`config.mk`:
```
export PLATFORM = ihp-sg13g2
export DESIGN_NAME = digital_clock_hms
export DESIGN_NICKNAME = d
export VERILOG_FILES = /design/src/rtl/digital_clock_pkg.sv /design/src/rtl/bcd_mod_counter.sv /design/src/rtl/digital_clock_hms.sv
export SDC_FILE = /design/constraint.sdc
export NUM_CORES = 1
export LEC_CHECK = 0
export ABC_AREA = 1
export BUFFER_PORTS_ARGS = -buffer_cell sg13g2_buf_2
export CORE_ASPECT_RATIO = 0.8
export CORE_UTILIZATION = 34
export DETAILED_ROUTE_END_ITERATION = 6
export SKIP_LAST_GASP = 1
export SYNTH_ARGS = -nofsm -noshare
export SYNTH_HDL_FRONTEND = slang
export SYNTH_SLANG_ARGS = --single-unit
```
`constraint.sdc`:
```
create_clock -name clock -period 3.24 [get_ports clock]
set_input_delay 0.972 -clock clock [delete_from_list [all_inputs] [get_ports clock]]
set_output_delay 0.972 -clock clock [all_outputs]
set_load 0.02 [all_outputs]
```
`src/rtl/digital_clock_pkg.sv`:
```
// Shared field widths, mode constants, digit limits and the BCD time validity check
// used by the hh:mm:ss clock.
package digital_clock_pkg;

  localparam int unsigned HR_W  = 6;
  localparam int unsigned MIN_W = 7;
  localparam int unsigned SEC_W = 7;

  localparam int unsigned HOUR_MODE_12 = 12;
  localparam int unsigned HOUR_MODE_24 = 24;

  localparam int unsigned ONES_MAX    = 9;
  localparam int unsigned TENS_MAX_MS = 5;
  localparam int unsigned HR_MAX_24   = 23;
  localparam int unsigned HR_MAX_12   = 12;

  // Seconds are passed as 0 when only hr:min matter (alarm capture).
  function automatic logic bcd_time_valid(input logic [HR_W-1:0]  hr,
                                          input logic [MIN_W-1:0] mn,
                                          input logic [SEC_W-1:0] sec,
                                          input int unsigned      mode);
    int unsigned h;
    logic        digits_ok;
    logic        hr_ok;
    h = 32'(hr[5:4]) * 10 + 32'(hr[3:0]);
    digits_ok = (hr[3:0] <= 4'(ONES_MAX)) && (mn[3:0] <= 4'(ONES_MAX)) &&
                (sec[3:0] <= 4'(ONES_MAX)) && (mn[6:4] <= 3'(TENS_MAX_MS)) &&
                (sec[6:4] <= 3'(TENS_MAX_MS));
    if (mode == HOUR_MODE_12) hr_ok = (h >= 1) && (h <= HR_MAX_12);
    else                      hr_ok = (h <= HR_MAX_24);
    return digits_ok && hr_ok;
  endfunction

endpackage

```
`src/rtl/bcd_mod_counter.sv`:
```
// Two-digit BCD modulo counter (tens/ones) with increment, parallel load and carry out.
// The combinational next value is exported so callers can look one edge ahead.
module bcd_mod_counter #(
  parameter int unsigned MAX_TENS = 5,
  parameter int unsigned MAX_ONES = 9
) (
  input  logic       clock,
  input  logic       reset,
  input  logic       inc,
  input  logic       load,
  input  logic [6:0] load_val,
  output logic [6:0] value,
  output logic [6:0] nxt,
  output logic       carry
);

  logic [6:0] value_q;
  logic       at_max;

  assign at_max = (value_q[6:4] == 3'(MAX_TENS)) && (value_q[3:0] == 4'(MAX_ONES));
  assign carry  = inc && at_max;
  assign value  = value_q;

  always_comb begin
    nxt = value_q;
    if (inc) begin
      if (at_max)                          nxt = 7'h00;
      else if (value_q[3:0] == 4'(MAX_ONES)) nxt = {value_q[6:4] + 3'd1, 4'd0};
      else                                 nxt = {value_q[6:4], value_q[3:0] + 4'd1};
    end
  end

  always_ff @(posedge clock or posedge reset) begin
    if (reset)     value_q <= 7'h00;
    else if (load) value_q <= load_val;
    else           value_q <= nxt;
  end

endmodule

```
`src/rtl/digital_clock_hms.sv`:
```
// BCD hh:mm:ss time-of-day clock with 1 s prescaler, 12/24-hour mode, validated load and
// a single hr:min alarm with sticky hit flag.
module digital_clock_hms
  import digital_clock_pkg::*;
#(
  parameter int unsigned TICK_DIV  = 50_000_000,
  parameter int unsigned HOUR_MODE = 24,
  parameter int unsigned ALARM_EN  = 1
) (
  input  logic       clock,
  input  logic       reset,
  input  logic       enable,
  input  logic       load,
  input  logic [5:0] load_hr,
  input  logic [6:0] load_min,
  input  logic [6:0] load_sec,
  input  logic       load_pm,
  input  logic       alarm_set,
  input  logic       alarm_clr,
  output logic [5:0] time_hr,
  output logic [6:0] time_min,
  output logic [6:0] time_sec,
  output logic       time_pm,
  output logic       sec_tick,
  output logic       load_err,
  output logic       alarm_hit
);

  localparam bit              Mode12  = (HOUR_MODE == HOUR_MODE_12);
  localparam int unsigned     CntW    = (TICK_DIV > 1) ? $clog2(TICK_DIV) : 1;
  localparam logic [CntW-1:0] TermCnt = CntW'(TICK_DIV - 1);
  localparam logic [5:0]      HrReset = Mode12 ? 6'h12 : 6'h00;

  logic [CntW-1:0] presc_q;
  logic [5:0]      hr_q, hr_nxt, hr_inc;
  logic            pm_q, pm_nxt;
  logic            sec_tick_q, load_err_q;
  logic [6:0]      sec_q, sec_nxt, min_q, min_nxt;
  logic            sec_carry, min_carry;
  logic            tick, adv;
  logic            load_valid, load_ok, load_bad;
  logic            alarm_valid, alarm_ok, alarm_bad;

  assign tick        = enable && (presc_q == TermCnt);
  assign load_valid  = bcd_time_valid(load_hr, load_min, load_sec, HOUR_MODE);
  assign alarm_valid = bcd_time_valid(load_hr, load_min, 7'h00, HOUR_MODE);
  assign load_ok     = load && load_valid;
  assign load_bad    = load && !load_valid;
  // A valid load swallows a coincident tick; a rejected one leaves the tick alone.
  assign adv         = tick && !load_ok;

  bcd_mod_counter #(.MAX_TENS(TENS_MAX_MS), .MAX_ONES(ONES_MAX)) u_sec (
    .clock    (clock),
    .reset    (reset),
    .inc      (adv),
    .load     (load_ok),
    .load_val (load_sec),
    .value    (sec_q),
    .nxt      (sec_nxt),
    .carry    (sec_carry)
  );

  bcd_mod_counter #(.MAX_TENS(TENS_MAX_MS), .MAX_ONES(ONES_MAX)) u_min (
    .clock    (clock),
    .reset    (reset),
    .inc      (sec_carry),
    .load     (load_ok),
    .load_val (load_min),
    .value    (min_q),
    .nxt      (min_nxt),
    .carry    (min_carry)
  );

  assign hr_inc = (hr_q[3:0] == 4'(ONES_MAX)) ? {hr_q[5:4] + 2'd1, 4'd0}
                                              : {hr_q[5:4], hr_q[3:0] + 4'd1};

  always_comb begin
    hr_nxt = hr_q;
    pm_nxt = pm_q;
    if (min_carry) begin
      if (Mode12) begin
        if (hr_q == 6'h12) begin
          hr_nxt = 6'h01;
        end else if (hr_q == 6'h11) begin
          hr_nxt = 6'h12;
          pm_nxt = !pm_q;
        end else begin
          hr_nxt = hr_inc;
        end
      end else begin
        hr_nxt = (hr_q == 6'h23) ? 6'h00 : hr_inc;
      end
    end
  end

  always_ff @(posedge clock or posedge reset) begin
    if (reset) begin
      presc_q    <= '0;
      hr_q       <= HrReset;
      pm_q       <= 1'b0;
      sec_tick_q <= 1'b0;
      load_err_q <= 1'b0;
    end else begin
      sec_tick_q <= adv;
      load_err_q <= load_bad || alarm_bad;
      if (load_ok)     presc_q <= '0;
      else if (enable) presc_q <= tick ? '0 : presc_q + 1'b1;
      if (load_ok) begin
        hr_q <= load_hr;
        pm_q <= Mode12 ? load_pm : 1'b0;
      end else begin
        hr_q <= hr_nxt;
        pm_q <= pm_nxt;
      end
    end
  end

  if (ALARM_EN != 0) begin : g_alarm
    logic [5:0] al_hr_q;
    logic [6:0] al_min_q;
    logic       al_pm_q, armed_q, hit_q, fire;

    assign alarm_ok  = alarm_set && alarm_valid;
    assign alarm_bad = alarm_set && !alarm_valid;
    // Only a tick-driven step onto hr:min:00 fires; loads never reach this path.
    assign fire = adv && armed_q && (sec_nxt == 7'h00) && (min_nxt == al_min_q) &&
                  (hr_nxt == al_hr_q) && (pm_nxt == al_pm_q);
    assign alarm_hit = hit_q;

    always_ff @(posedge clock or posedge reset) begin
      if (reset) begin
        al_hr_q  <= HrReset;
        al_min_q <= 7'h00;
        al_pm_q  <= 1'b0;
        armed_q  <= 1'b0;
        hit_q    <= 1'b0;
      end else begin
        if (alarm_ok) begin
          al_hr_q  <= load_hr;
          al_min_q <= load_min;
          al_pm_q  <= Mode12 ? load_pm : 1'b0;
          armed_q  <= 1'b1;
        end
        if (alarm_clr)  hit_q <= 1'b0;
        else if (fire)  hit_q <= 1'b1;
      end
    end
  end else begin : g_no_alarm
    assign alarm_ok  = 1'b0;
    assign alarm_bad = 1'b0;
    assign alarm_hit = 1'b0;
  end

  assign time_hr  = hr_q;
  assign time_min = min_q;
  assign time_sec = sec_q;
  assign time_pm  = pm_q;
  assign sec_tick = sec_tick_q;
  assign load_err = load_err_q;

endmodule

```
`ihp-sg13g2_excerpts/config.mk`:
```
# Excerpt of ihp-sg13g2/config.mk
# A value set with ?= is a default, which the design's own settings replace.
export DONT_USE_CELLS += \
sg13g2_lgcp_1 \
sg13g2_sighold \
sg13g2_slgcp_1 \
sg13g2_dfrbp_2
export IO_PLACER_V ?= Metal2
export IO_PLACER_H ?= Metal3
export CORE_MARGIN ?= 17.5
export PLACE_DENSITY ?= 0.65
export MIN_ROUTING_LAYER    ?= Metal2
export MAX_ROUTING_LAYER    ?= Metal5
```
`ihp-sg13g2_excerpts/tech.lef`:
```
# Excerpt of ihp-sg13g2/lef/sg13g2_tech.lef
LAYER Metal2
  TYPE ROUTING ;
  DIRECTION VERTICAL ;
  PITCH 0.48 ;
  WIDTH 0.20 ;
END Metal2
LAYER Metal3
  TYPE ROUTING ;
  DIRECTION HORIZONTAL ;
  PITCH 0.42 ;
  WIDTH 0.20 ;
END Metal3
LAYER Metal4
  TYPE ROUTING ;
  DIRECTION VERTICAL ;
  PITCH 0.48 ;
  WIDTH 0.20 ;
END Metal4
LAYER Metal5
  TYPE ROUTING ;
  DIRECTION HORIZONTAL ;
  PITCH 0.42 ;
  WIDTH 0.20 ;
END Metal5
# Excerpt of ihp-sg13g2/lef/sg13g2_stdcell.lef
SITE CoreSite
  CLASS CORE ;
  SIZE 0.48 BY 3.78 ;
END CoreSite
```
`ihp-sg13g2_excerpts/setRC.tcl`:
```
# Excerpt of ihp-sg13g2/setRC.tcl
# Resistance in kohm and capacitance in pF, per um of wire. Final timing uses extracted values instead.
set_layer_rc -layer Metal2 -resistance 2.53519E-03 -capacitance 1.69121E-04
set_layer_rc -layer Metal3 -resistance 1.54329E-03 -capacitance 1.82832E-04
set_layer_rc -layer Metal4 -resistance 6.31424E-04 -capacitance 1.66454E-04
set_layer_rc -layer Metal5 -resistance 6.84051E-04 -capacitance 8.57431E-05
set_wire_rc -signal -resistance 2.07259E-03 -capacitance 1.73072E-04
set_wire_rc -clock -resistance 2.48603E-03 -capacitance 1.44812E-04
```
`ihp-sg13g2_excerpts/cells.lib`:
```
/* Parts of the Liberty data used for synthesis and timing (excerpt, values as in the source). It
   holds, for a selection of cell families, the type with the most instances after synthesis. It
   also covers part of the worst setup path after layout. Delay tables are given for some arcs of
   that path, cut to the rows and columns near its slews and loads. The other tables are samples,
   cut to their first index points. Other cells, attributes and tables are omitted. */
/* ihp-sg13g2/lib/sg13g2_stdcell_typ_1p20V_25C.lib */
library (sg13g2_stdcell_typ_1p20V_25C) {
  delay_model : table_lookup;
  capacitive_load_unit (1,pf);
  leakage_power_unit : "1pW";
  time_unit : "1ns";
  voltage_unit : "1V";
  nom_temperature : 25;
  nom_voltage : 1.2;
  operating_conditions (sg13g2_stdcell_typ_1p20V_25C) {
    process : 1;
    temperature : 25;
    voltage : 1.2;
  }
  power_lut_template (POWER_7x7ds1) {
    variable_1 : input_transition_time;
    variable_2 : total_output_net_capacitance;
  }
  lu_table_template (TIMING_DELAY_7x7ds1) {
    variable_1 : input_net_transition;
    variable_2 : total_output_net_capacitance;
  }
  power_lut_template (passive_POWER_7x1ds1) {
    variable_1 : input_transition_time;
  }
  cell (sg13g2_buf_2) {
    area : 9.072;
    pin (X) {
      direction : "output";
      function : "A";
      timing () {
        related_pin : "A";
        timing_sense : positive_unate;
        timing_type : combinational;
        cell_rise (TIMING_DELAY_7x7ds1) {
          index_1 ("0.0186, 0.0966");
          index_2 ("0.001, 0.0468");
          values ( \
            "0.0560683, 0.126202", \
            "0.0935084, 0.164723" \
          );
        }
      }
    }
    pin (A) {
      direction : "input";
      capacitance : 0.00261926;
    }
  }
  cell (sg13g2_dfrbpq_1) {
    area : 48.9888;
    cell_leakage_power : 510.516;
    pin (Q) {
      direction : "output";
      function : "IQ";
    }
    pin (CLK) {
      direction : "input";
      capacitance : 0.00276968;
      internal_power () {
        rise_power (passive_POWER_7x1ds1) {
          index_1 ("0.0186, 0.0966");
          values ( \
            "0.0110468, 0.0106605" \
          );
        }
      }
    }
    pin (D) {
      direction : "input";
      capacitance : 0.00141962;
    }
    pin (RESET_B) {
      direction : "input";
      capacitance : 0.00508666;
    }
    ff (IQ,IQN) {
      clear : "RESET_B'";
      clocked_on : "CLK";
      next_state : "D";
    }
  }
  cell (sg13g2_inv_1) {
    area : 5.4432;
    cell_leakage_power : 63.0032;
    pin (Y) {
      direction : "output";
      function : "!(A)";
      timing () {
        related_pin : "A";
        timing_sense : negative_unate;
        timing_type : combinational;
        cell_fall (TIMING_DELAY_7x7ds1) {
          index_1 ("0.0186, 0.0966, 0.174");
          index_2 ("0.001, 0.0234");
          values ( \
            "0.0198838, 0.0721482", \
            "0.0396842, 0.11785", \
            "0.0504068, 0.151895" \
          );
        }
      }
    }
    pin (A) {
      direction : "input";
      capacitance : 0.00286745;
    }
  }
  cell (sg13g2_nand2_1) {
    area : 7.2576;
    cell_leakage_power : 81.2456;
    pin (Y) {
      direction : "output";
      function : "!(A*B)";
      internal_power () {
        related_pin : "B";
        rise_power (POWER_7x7ds1) {
          index_1 ("0.0186, 0.0966");
          index_2 ("0.001, 0.0234, 0.039");
          values ( \
            "0.00191815, 0.00206323, 0.00203896", \
            "0.00176814, 0.00192937, 0.00193448" \
          );
        }
      }
    }
    pin (A) {
      direction : "input";
      capacitance : 0.00288593;
    }
    pin (B) {
      direction : "input";
      capacitance : 0.00297812;
    }
  }
  cell (sg13g2_nand2_2) {
    area : 10.8864;
    pin (Y) {
      direction : "output";
      function : "!(A*B)";
      timing () {
        related_pin : "B";
        timing_sense : negative_unate;
        timing_type : combinational;
        cell_fall (TIMING_DELAY_7x7ds1) {
          index_1 ("0.0186, 0.0966");
          index_2 ("0.001, 0.0468, 0.078");
          values ( \
            "0.0335398, 0.133185, 0.199677", \
            "0.0573555, 0.170153, 0.237361" \
          );
        }
      }
    }
    pin (A) {
      direction : "input";
      capacitance : 0.00559162;
    }
    pin (B) {
      direction : "input";
      capacitance : 0.00571313;
    }
  }
  cell (sg13g2_nor2_1) {
    area : 7.2576;
    cell_leakage_power : 82.9235;
    pin (Y) {
      direction : "output";
      function : "!(A+B)";
    }
    pin (A) {
      direction : "input";
      capacitance : 0.00304068;
    }
    pin (B) {
      direction : "input";
      capacitance : 0.00291906;
    }
  }
  cell (sg13g2_xnor2_1) {
    area : 14.5152;
    pin (Y) {
      direction : "output";
      function : "!(A^B)";
      timing () {
        related_pin : "B";
        timing_sense : non_unate;
        timing_type : combinational;
        cell_rise (TIMING_DELAY_7x7ds1) {
          index_1 ("0.0186, 0.0966");
          index_2 ("0.001, 0.0234");
          values ( \
            "0.04714, 0.18021", \
            "0.0754391, 0.216223" \
          );
        }
      }
    }
    pin (A) {
      direction : "input";
      capacitance : 0.00562179;
    }
    pin (B) {
      direction : "input";
      capacitance : 0.00508831;
    }
  }
}
```
# ---- Word level (Yosys, flattened, before mapping)
# Index checks and enable logic that the tools add are counted.
dict set report word_totals {
  output_inout_bits 24
  wordCells 79
  register_bits 63
}
dict set report op_classes {
  n_addsub 8
  mul 1
  eq_ne 9
  n_reduce_logical 28
  n_lt_le_gt_ge 6
  n_mux 17
}
# op count
set ops {}
lappend ops {{26-bit 2-to-1 mux} 3}
lappend ops {{7-bit 2-to-1 mux} 8}
lappend ops {{26-bit by 1-bit adder with 26-bit output (second input constant)} 1}
lappend ops {{26-bit == test (second input constant)} 1}
lappend ops {{6-bit 2-to-1 mux} 4}
lappend ops {{1-bit logical AND} 21}
lappend ops {{4-bit by 1-bit adder with 4-bit output (second input constant)} 3}
lappend ops {{4-bit == test (second input constant)} 3}
lappend ops {{4-bit less-or-equal comparator (second input constant)} 3}
lappend ops {{6-bit by 4-bit adder with 7-bit output} 1}
lappend ops {{7-bit == test} 1}
lappend ops {{7-bit by 5-bit less-or-equal comparator with 1-bit output (second input constant)} 1}
lappend ops {{7-bit zero test} 1}
lappend ops {{3-bit by 1-bit adder with 3-bit output (second input constant)} 2}
lappend ops {{3-bit == test (second input constant)} 2}
lappend ops {{6-bit == test} 1}
lappend ops {{6-bit == test (second input constant)} 1}
lappend ops {{3-bit less-or-equal comparator (second input constant)} 2}
lappend ops {{2-bit by 3-bit multiplier with 5-bit output (second input constant)} 1}
lappend ops {{2-bit nonzero test} 2}
lappend ops {{1-bit zero test} 3}
lappend ops {{2-bit by 1-bit adder with 2-bit output (second input constant)} 1}
lappend ops {{1-bit 2-to-1 mux} 2}
lappend ops {{1-bit logical OR} 1}

# ---- Longest topological paths before layout
dict set report depth {
  depth_word 16
  ltp_mapped 24
}

# ---- Cells and area by module
# A second synthesis with hierarchy kept.
dict set report unflattened {
  hier_cells 441
  area_unflattened_um2 6361.0
}
# module instances cells_each area_each_um2
set modules_own_cells {}
lappend modules_own_cells {digital_clock_hms 1 333 4840.6}
lappend modules_own_cells {bcd_mod_counter 2 54 760.2}

# ---- Worst setup path before layout
# OpenSTA, ideal clock, no wires.
dict set report synth_path {
  kind {input port to flip-flop}
  start {input port enable}
  end {register g_alarm.hit_q (netlist: alarm_hit)}
  setup_slack_ns 0.499
  cell_stages 22
  setup_ns 0.120
  required_time_ns 3.120
  t_arrival_ns 2.621
  path_cell_list {buf_8 inv_8 nor2_2 nand2_2 inv_1 nand2_1 nor2_2 nand4_1 nor3_2 nand3_1 buf_4 nor2_2 nand3_1 nor2_2 nand3_1 nand2_2 nand2_2 nand2_2 nand3_1 nor2b_2 nand2_2 a21oi_2}
}
dict set report synth_via {
  elab_chain_cells 8
  word_cells_on_any_way 15
  cone_classes {eq/ne (2); mux (3); reduce/logical (10)}
}
# item line
set synth_rtl {}
lappend synth_rtl {{start, declared} digital_clock_hms.sv:12} ;# input logic enable,
lappend synth_rtl {{1-bit logical AND (*)} digital_clock_hms.sv:44} ;# assign tick = enable && (presc_q == TermCnt);
lappend synth_rtl {{1-bit logical AND (*)} digital_clock_hms.sv:50} ;# assign adv = tick && !load_ok;
lappend synth_rtl {{1-bit logical AND or 7-bit 2-to-1 mux (tied branches)} {bcd_mod_counter.sv:21, bcd_mod_counter.sv:26}}
lappend synth_rtl {{7-bit 2-to-1 mux, or another cell as far along} bcd_mod_counter.sv:26} ;# if (inc) begin
lappend synth_rtl {{7-bit == test, or another cell as far along} digital_clock_hms.sv:126} ;# assign fire = adv && armed_q && (sec_nxt == 7'h00) && (min_nxt == al_min_q) &&
lappend synth_rtl {{1-bit logical AND or 6-bit == test (tied branches)} {digital_clock_hms.sv:126, digital_clock_hms.sv:127}}
lappend synth_rtl {{1-bit logical AND (*)} digital_clock_hms.sv:126}
lappend synth_rtl {{2-bit nonzero test (no source line) (*)} -}
lappend synth_rtl {{end signal, assigned} digital_clock_hms.sv:136} ;# hit_q <= 1'b0;
lappend synth_rtl {{end signal, assigned} digital_clock_hms.sv:144} ;# if (alarm_clr) hit_q <= 1'b0;
lappend synth_rtl {{end signal, assigned} digital_clock_hms.sv:145} ;# else if (fire) hit_q <= 1'b1;
lappend synth_rtl {{end, declared} digital_clock_hms.sv:121} ;# logic al_pm_q, armed_q, hit_q, fire;
# Every way passes the cells marked *; elsewhere a longest branch is shown, timed or not.
# A chain may end at the register's enable or synchronous reset.

# ---- Final worst setup path
dict set report layout_path {
  start {input port load_hr[2]}
  end {register g_alarm.hit_q (netlist: alarm_hit)}
}
dict set report layout_via {
  elab_chain_cells 15
  word_cells_on_any_way 24
  cone_classes {add/sub (1); order compare (2); eq/ne (2); mux (3); reduce/logical (16)}
}
# item line
set layout_rtl {}
lappend layout_rtl {{start, declared} digital_clock_hms.sv:14} ;# input logic [5:0] load_hr,
lappend layout_rtl {{branches (longest 5 deep; another with 6-bit by 4-bit adder with 7-bit output)} -}
lappend layout_rtl {{1-bit logical AND (*)} digital_clock_pkg.sv:31} ;# return digits_ok && hr_ok;
lappend layout_rtl {{1-bit logical AND (*)} digital_clock_hms.sv:47} ;# assign load_ok = load && load_valid;
lappend layout_rtl {{1-bit zero test (*)} digital_clock_hms.sv:50}
lappend layout_rtl {{1-bit logical AND (*)} digital_clock_hms.sv:50}
lappend layout_rtl {{1-bit logical AND or 7-bit 2-to-1 mux (tied branches)} {bcd_mod_counter.sv:21, bcd_mod_counter.sv:26}}
lappend layout_rtl {{7-bit 2-to-1 mux, or another cell as far along} bcd_mod_counter.sv:26}
lappend layout_rtl {{7-bit == test, or another cell as far along} digital_clock_hms.sv:126}
lappend layout_rtl {{1-bit logical AND or 6-bit == test (tied branches)} {digital_clock_hms.sv:126, digital_clock_hms.sv:127}}
lappend layout_rtl {{1-bit logical AND (*)} digital_clock_hms.sv:126}
lappend layout_rtl {{2-bit nonzero test (no source line) (*)} -}
# Every way passes the cells marked *.

# ---- Cells and area after synthesis, for the excerpt's cell types
# cell count area_um2
set synth_cell_usage {}
lappend synth_cell_usage {nand2_1 108 783.8}
lappend synth_cell_usage {inv_1 73 397.4}
lappend synth_cell_usage {nor2_1 69 500.8}
lappend synth_cell_usage {dfrbpq_1 63 3086.3}
lappend synth_cell_usage {nand2_2 10 108.9}
lappend synth_cell_usage {xnor2_1 9 130.6}
lappend synth_cell_usage {buf_2 2 18.1}
lappend synth_cell_usage {{types not in the excerpt (26)} 189 1870.6}
lappend synth_cell_usage {total 523 6896.5}

# ---- Worst setup path after layout, arc by arc
# Loads are pin plus wire capacitance. Wire resistance can move a delay away from a plain table lookup.
dict set report layout_path_start {
  kind {input port to flip-flop}
  input_arrival_ns 0.9720
}
# cell arc edge_in_out wire_delay_in_ns in_slew_ns load_cap_pF cell_delay_ns out_arrival_ns
set layout_arcs {}
lappend layout_arcs {buf_2 {A to X} {rise to rise} 0.0000 0.0001 0.0091 0.0596 1.0316}
lappend layout_arcs {inv_1 {A to Y} {rise to fall} 0.0001 0.0289 0.0158 0.0591 1.0908}
lappend layout_arcs {nand2_1 {A to Y} {fall to rise} 0.0002 0.0550 0.0042 0.0432 1.1342}
lappend layout_arcs {nand2_1 {A to Y} {rise to fall} 0.0000 0.0337 0.0037 0.0462 1.1805}
lappend layout_arcs {nand2_1 {A to Y} {fall to rise} 0.0000 0.0350 0.0034 0.0345 1.2150}
lappend layout_arcs {nand2_1 {A to Y} {rise to fall} 0.0000 0.0272 0.0158 0.0957 1.3108}
lappend layout_arcs {nand4_1 {A to Y} {fall to rise} 0.0004 0.0989 0.0081 0.0790 1.3902}
lappend layout_arcs {buf_2 {A to X} {rise to rise} 0.0001 0.0648 0.0391 0.1361 1.5264}
lappend layout_arcs {buf_1 {A to X} {rise to rise} 0.0019 0.0888 0.0138 0.1174 1.6457}
lappend layout_arcs {nand4_1 {A to Y} {rise to fall} 0.0001 0.0654 0.0120 0.1630 1.8087}
lappend layout_arcs {nor3_2 {C to Y} {fall to rise} 0.0001 0.1707 0.0095 0.1256 1.9344}
lappend layout_arcs {nand4_1 {B to Y} {rise to fall} 0.0002 0.1131 0.0128 0.1995 2.1341}
lappend layout_arcs {nor4_1 {D to Y} {fall to rise} 0.0002 0.1785 0.0062 0.1799 2.3142}
lappend layout_arcs {buf_1 {A to X} {rise to rise} 0.0001 0.1765 0.0216 0.1657 2.4800}
lappend layout_arcs {nand2_1 {A to Y} {rise to fall} 0.0003 0.0967 0.0061 0.0786 2.5589}
lappend layout_arcs {xnor2_1 {B to Y} {fall to rise} 0.0001 0.0578 0.0127 0.1328 2.6918}
lappend layout_arcs {nand2_1 {A to Y} {rise to fall} 0.0002 0.1328 0.0095 0.1059 2.7978}
lappend layout_arcs {nand2_1 {A to Y} {fall to rise} 0.0001 0.0818 0.0040 0.0505 2.8484}
lappend layout_arcs {nand2_1 {A to Y} {rise to fall} 0.0000 0.0383 0.0035 0.0467 2.8952}
lappend layout_arcs {a21oi_1 {B1 to Y} {fall to rise} 0.0000 0.0361 0.0072 0.0878 2.9830}
lappend layout_arcs {nand2_2 {B to Y} {rise to fall} 0.0000 0.0863 0.0074 0.0696 3.0527}
lappend layout_arcs {a21oi_2 {A1 to Y} {fall to rise} 0.0000 0.0407 0.0036 0.0574 3.1101}
dict set report layout_capture {
  t_arrival_ns 3.1102
  required_time_ns 3.4098
  setup_slack_ns 0.2996
}

==> flow_metrics.tcl <==
set metrics [dict create \
    outcome "complete, but fails checks" \
    violations "max-fanout violations" \
    finalWorstSetupSlack_ps 300 \
    grt_max_degree 17 \
    min_period_ps 2940 \
    wl_per_cell_um 23.0 \
    p_comb_frac 0.155 \
    drive_above_1_share 0.152 \
    final_common_cell "nand2_1" \
    grt_pass1_wl_mm 22.4 \
    tightest_slew_ps 335 \
    use_metal2 0.146 \
    fmax_ghz 0.340 \
    portBuffers 48 \
    p_int_mw 2.18 \
    synth_top_cell_by_area "dfrbpq_1" \
    die_x_um 194 \
    drc_errors 0 \
    final_cell_mix "nand2_1 (108), inv_1 (74), nor2_1 (69), dfrbpq_1 (63), buf_2 (49)" \
    preCtsSetupSlack_ps 31.3 \
    tns_ps 0 \
    synthesis.nets 550 \
    well_tap_count 0 \
    crit_type "primary input to flip-flop" \
    slew_viol_final 0 \
    final_nets 635 \
    arrival_ps 3110 \
    hold_violations 0 \
    path_common_cell "nand2_1" \
    path_buf_inv 5 \
    core_area_mm2 0.0198 \
    netSwitchingFraction 0.228 \
    final-setup-viol-count 0 \
    finClkSkew_ps 6.43 \
    drv_fanout 1 \
    irDropWorstVdd_v 0.00585 \
    cts.htree.levels 4 \
    seq_area_frac_synth 0.448 \
    syn_avg_cell_area_um2 13.2 \
    numClockSinks 63 \
    max_cap_violations 0 \
    clk_pin_slew_ps 30 \
    grt_setup_unrepaired "false" \
    antenna_found_initial 0 \
    synthTopCellsByArea "dfrbpq_1 (45%), nand2_1 (11%), nor2_1 (7.3%)" \
    grt_pass1_vias 3607 \
    p_leak_nw 766 \
    ys_seq_elements 63 \
    pin_count 51 \
    worst-path-max-fanout 8 \
    rows 33 \
    grt_busiest_layer "Metal2" \
    numCtsBuffers 17 \
    fillers 1258 \
    root_buffer "buf_8" \
    synth_top_area_share 0.448 \
    overflow 0 \
    drt_iter0_drc 170 \
    die-area_mm2 0.0315 \
    cp_cell_sequence "buf_2 -> inv_1 -> nand2_1 -> nand2_1 -> nand2_1 -> nand2_1 -> nand4_1 -> buf_2 -> buf_1 -> nand4_1 -> nor3_2 -> nand4_1 -> nor4_1 -> buf_1 -> nand2_1 -> xnor2_1 -> nand2_1 -> nand2_1 -> nand2_1 -> a21oi_1 -> nand2_2 -> a21oi_2" \
    fp.dieH_um 162 \
    start_util 0.348 \
    synth_cell_type_count 33 \
    cts_tree "built" \
    dpl.hpwl_mm 10.9 \
    multi_input_area_mm2 0.00325 \
    critical-path-slowest-cell "nand4_1" \
    power.switching_uw 646 \
    start_kind "primary input" \
    timing.final.crit_share 0.908 \
    grt_use_total 0.0612 \
    syn_area_mm2 0.00690 \
    cts_hold_buf 0 \
    power.density_mw_per_mm2 345 \
    hp-class "flip-flop to flip-flop" \
    cp_top_family "simple AND/OR/NAND/NOR gates" \
    synthCells 523 \
    slew_headroom 0.867 \
    vias_per_cell 5.90 \
    insertion_delay_ps 290 \
    end_kind "flip-flop" \
    area.sequential_mm2 0.00309 \
    routed-via-count 3579 \
    place_area_mm2 0.00743 \
    first_pass_iters 4 \
    slowest_delay_ps 200 \
    place.gp.congestion 0.466 \
    drt_wl_total_mm 13.9 \
    syn2layout_area_growth_pct 18.9 \
    seqPwrFrac 0.485 \
    worst_ep_required_time_ps 3410 \
    gr-usage-metal4 0 \
    grtUsagemetal3 0.103 \
    clk_path_buf_depth 2 \
    ys_warn_count 1 \
    n_antenna_cell 0 \
    final_area_mm2 0.00820 \
    ant_nets 0 \
    clkPwrFrac 0.361 \
]
==> power groups by stage <==
stage | Combinational [mW] | Clock (mW) | Sequential, mW
floorplan | 0.269 | 0 | 1.39
global placement | 0.424 | 0 | 1.37
detailed placement | 0.433 | 0 | 1.38
CTS | 0.439 | 1.04 | 1.37
global route | 0.490 | 1.07 | 1.39
finish | 0.437 | 1.02 | 1.37
==> area by class of cell <==
class | instances | area share
multi-input combinational | 369 | 0.397
inverter | 77 | 0.0533
timing repair buffer | 79 | 0.0808
tie | 1 | 0.000885
clock buffer | 17 | 0.0914
clock inverter | 1 | 0.000664
sequential | 63 | 0.376
==> worst min-delay path: stages (launching register included) <==
cell and delay (ps):
dfrbpq_1 160, inv_1 50, nand2b_1 50
==> metal layers <==
metal / wire, um / share of wire / vias up
Metal1: - / - / 1898
Metal2: 7280 / 0.52 / 1607
Metal3: 6310 / 0.45 / 71
Metal4: 335 / 0.024 / 3
Metal5: 5 / 0.00036 / -
==> Yosys cell counts <==
cell type,number
or2_1,1
a21oi_2,1
buf_4,1
nand2_2,10
nand2_1,108
a221oi_1,6
nand4_1,15
buf_1,9
dfrbpq_1,63
nand3b_1,4
mux2_1,2
a22oi_1,1
a21o_1,2
inv_8,1
nor2b_2,1
nand2b_1,6
tielo,1
nor3_1,22
inv_2,3
and3_1,2
nor2b_1,11
xnor2_1,9
buf_2,2
nor2_2,7
nor4_1,3
nor3_2,2
inv_1,73
nand3_1,34
and2_1,1
o21ai_1,26
nor2_1,69
buf_8,1
a21oi_1,26
==> registers in the layout, indices dropped and copies added, names as in the netlist <==
register / count
time_hr: 6
alarm_hit: 1
u_min.value: 7
presc_q: 26
sec_tick: 1
load_err: 1
g_alarm.armed_q: 1
u_sec.value: 7
g_alarm.al_min_q: 7
g_alarm.al_hr_q: 6
==> cell families after synthesis <==
group,after synthesis,synth area share
simple gates,296,0.358
compound gates,62,0.0884
flops,63,0.448
xor+xnor,9,0.0189
other cells,1,0.00105
buf+inv,90,0.0810
mux,2,0.00526
==> path summary, 6_finish.rpt <==
| check | from | depth (start not counted) | to | slack, ps |
|---|---|---|---|---|
| max | load_hr[2] | 22 | alarm_hit | 300 |
| min | g_alarm.armed_q | 2 | g_alarm.armed_q | 300 |
| max reg2reg | presc_q[7] | 19 | alarm_hit | 870 |
| min reg2reg | g_alarm.armed_q | 2 | g_alarm.armed_q | 300 |
| max in group asynchronous | reset | 4 | sec_tick | 1670 |
| min in group asynchronous | reset | 2 | presc_q[5] | 1010 |
==> metrics by stage <==
stage	cells	power [mW]	hold WS (ps)	util
floorplan	523	1.66	270	-
global placement	588	1.80	288	0.375
detailed placement	588	1.81	297	0.375
CTS	606	2.85	304	0.413
global route	607	2.95	320	0.414
finish	607	2.83	300	0.414
==> what timing repair did <==
action	in CTS	in global routing
resized for setup	0	1
endpoints found under the setup margin	0	1
setup buffers	0	1
Power figures use the tool's default switching activity.
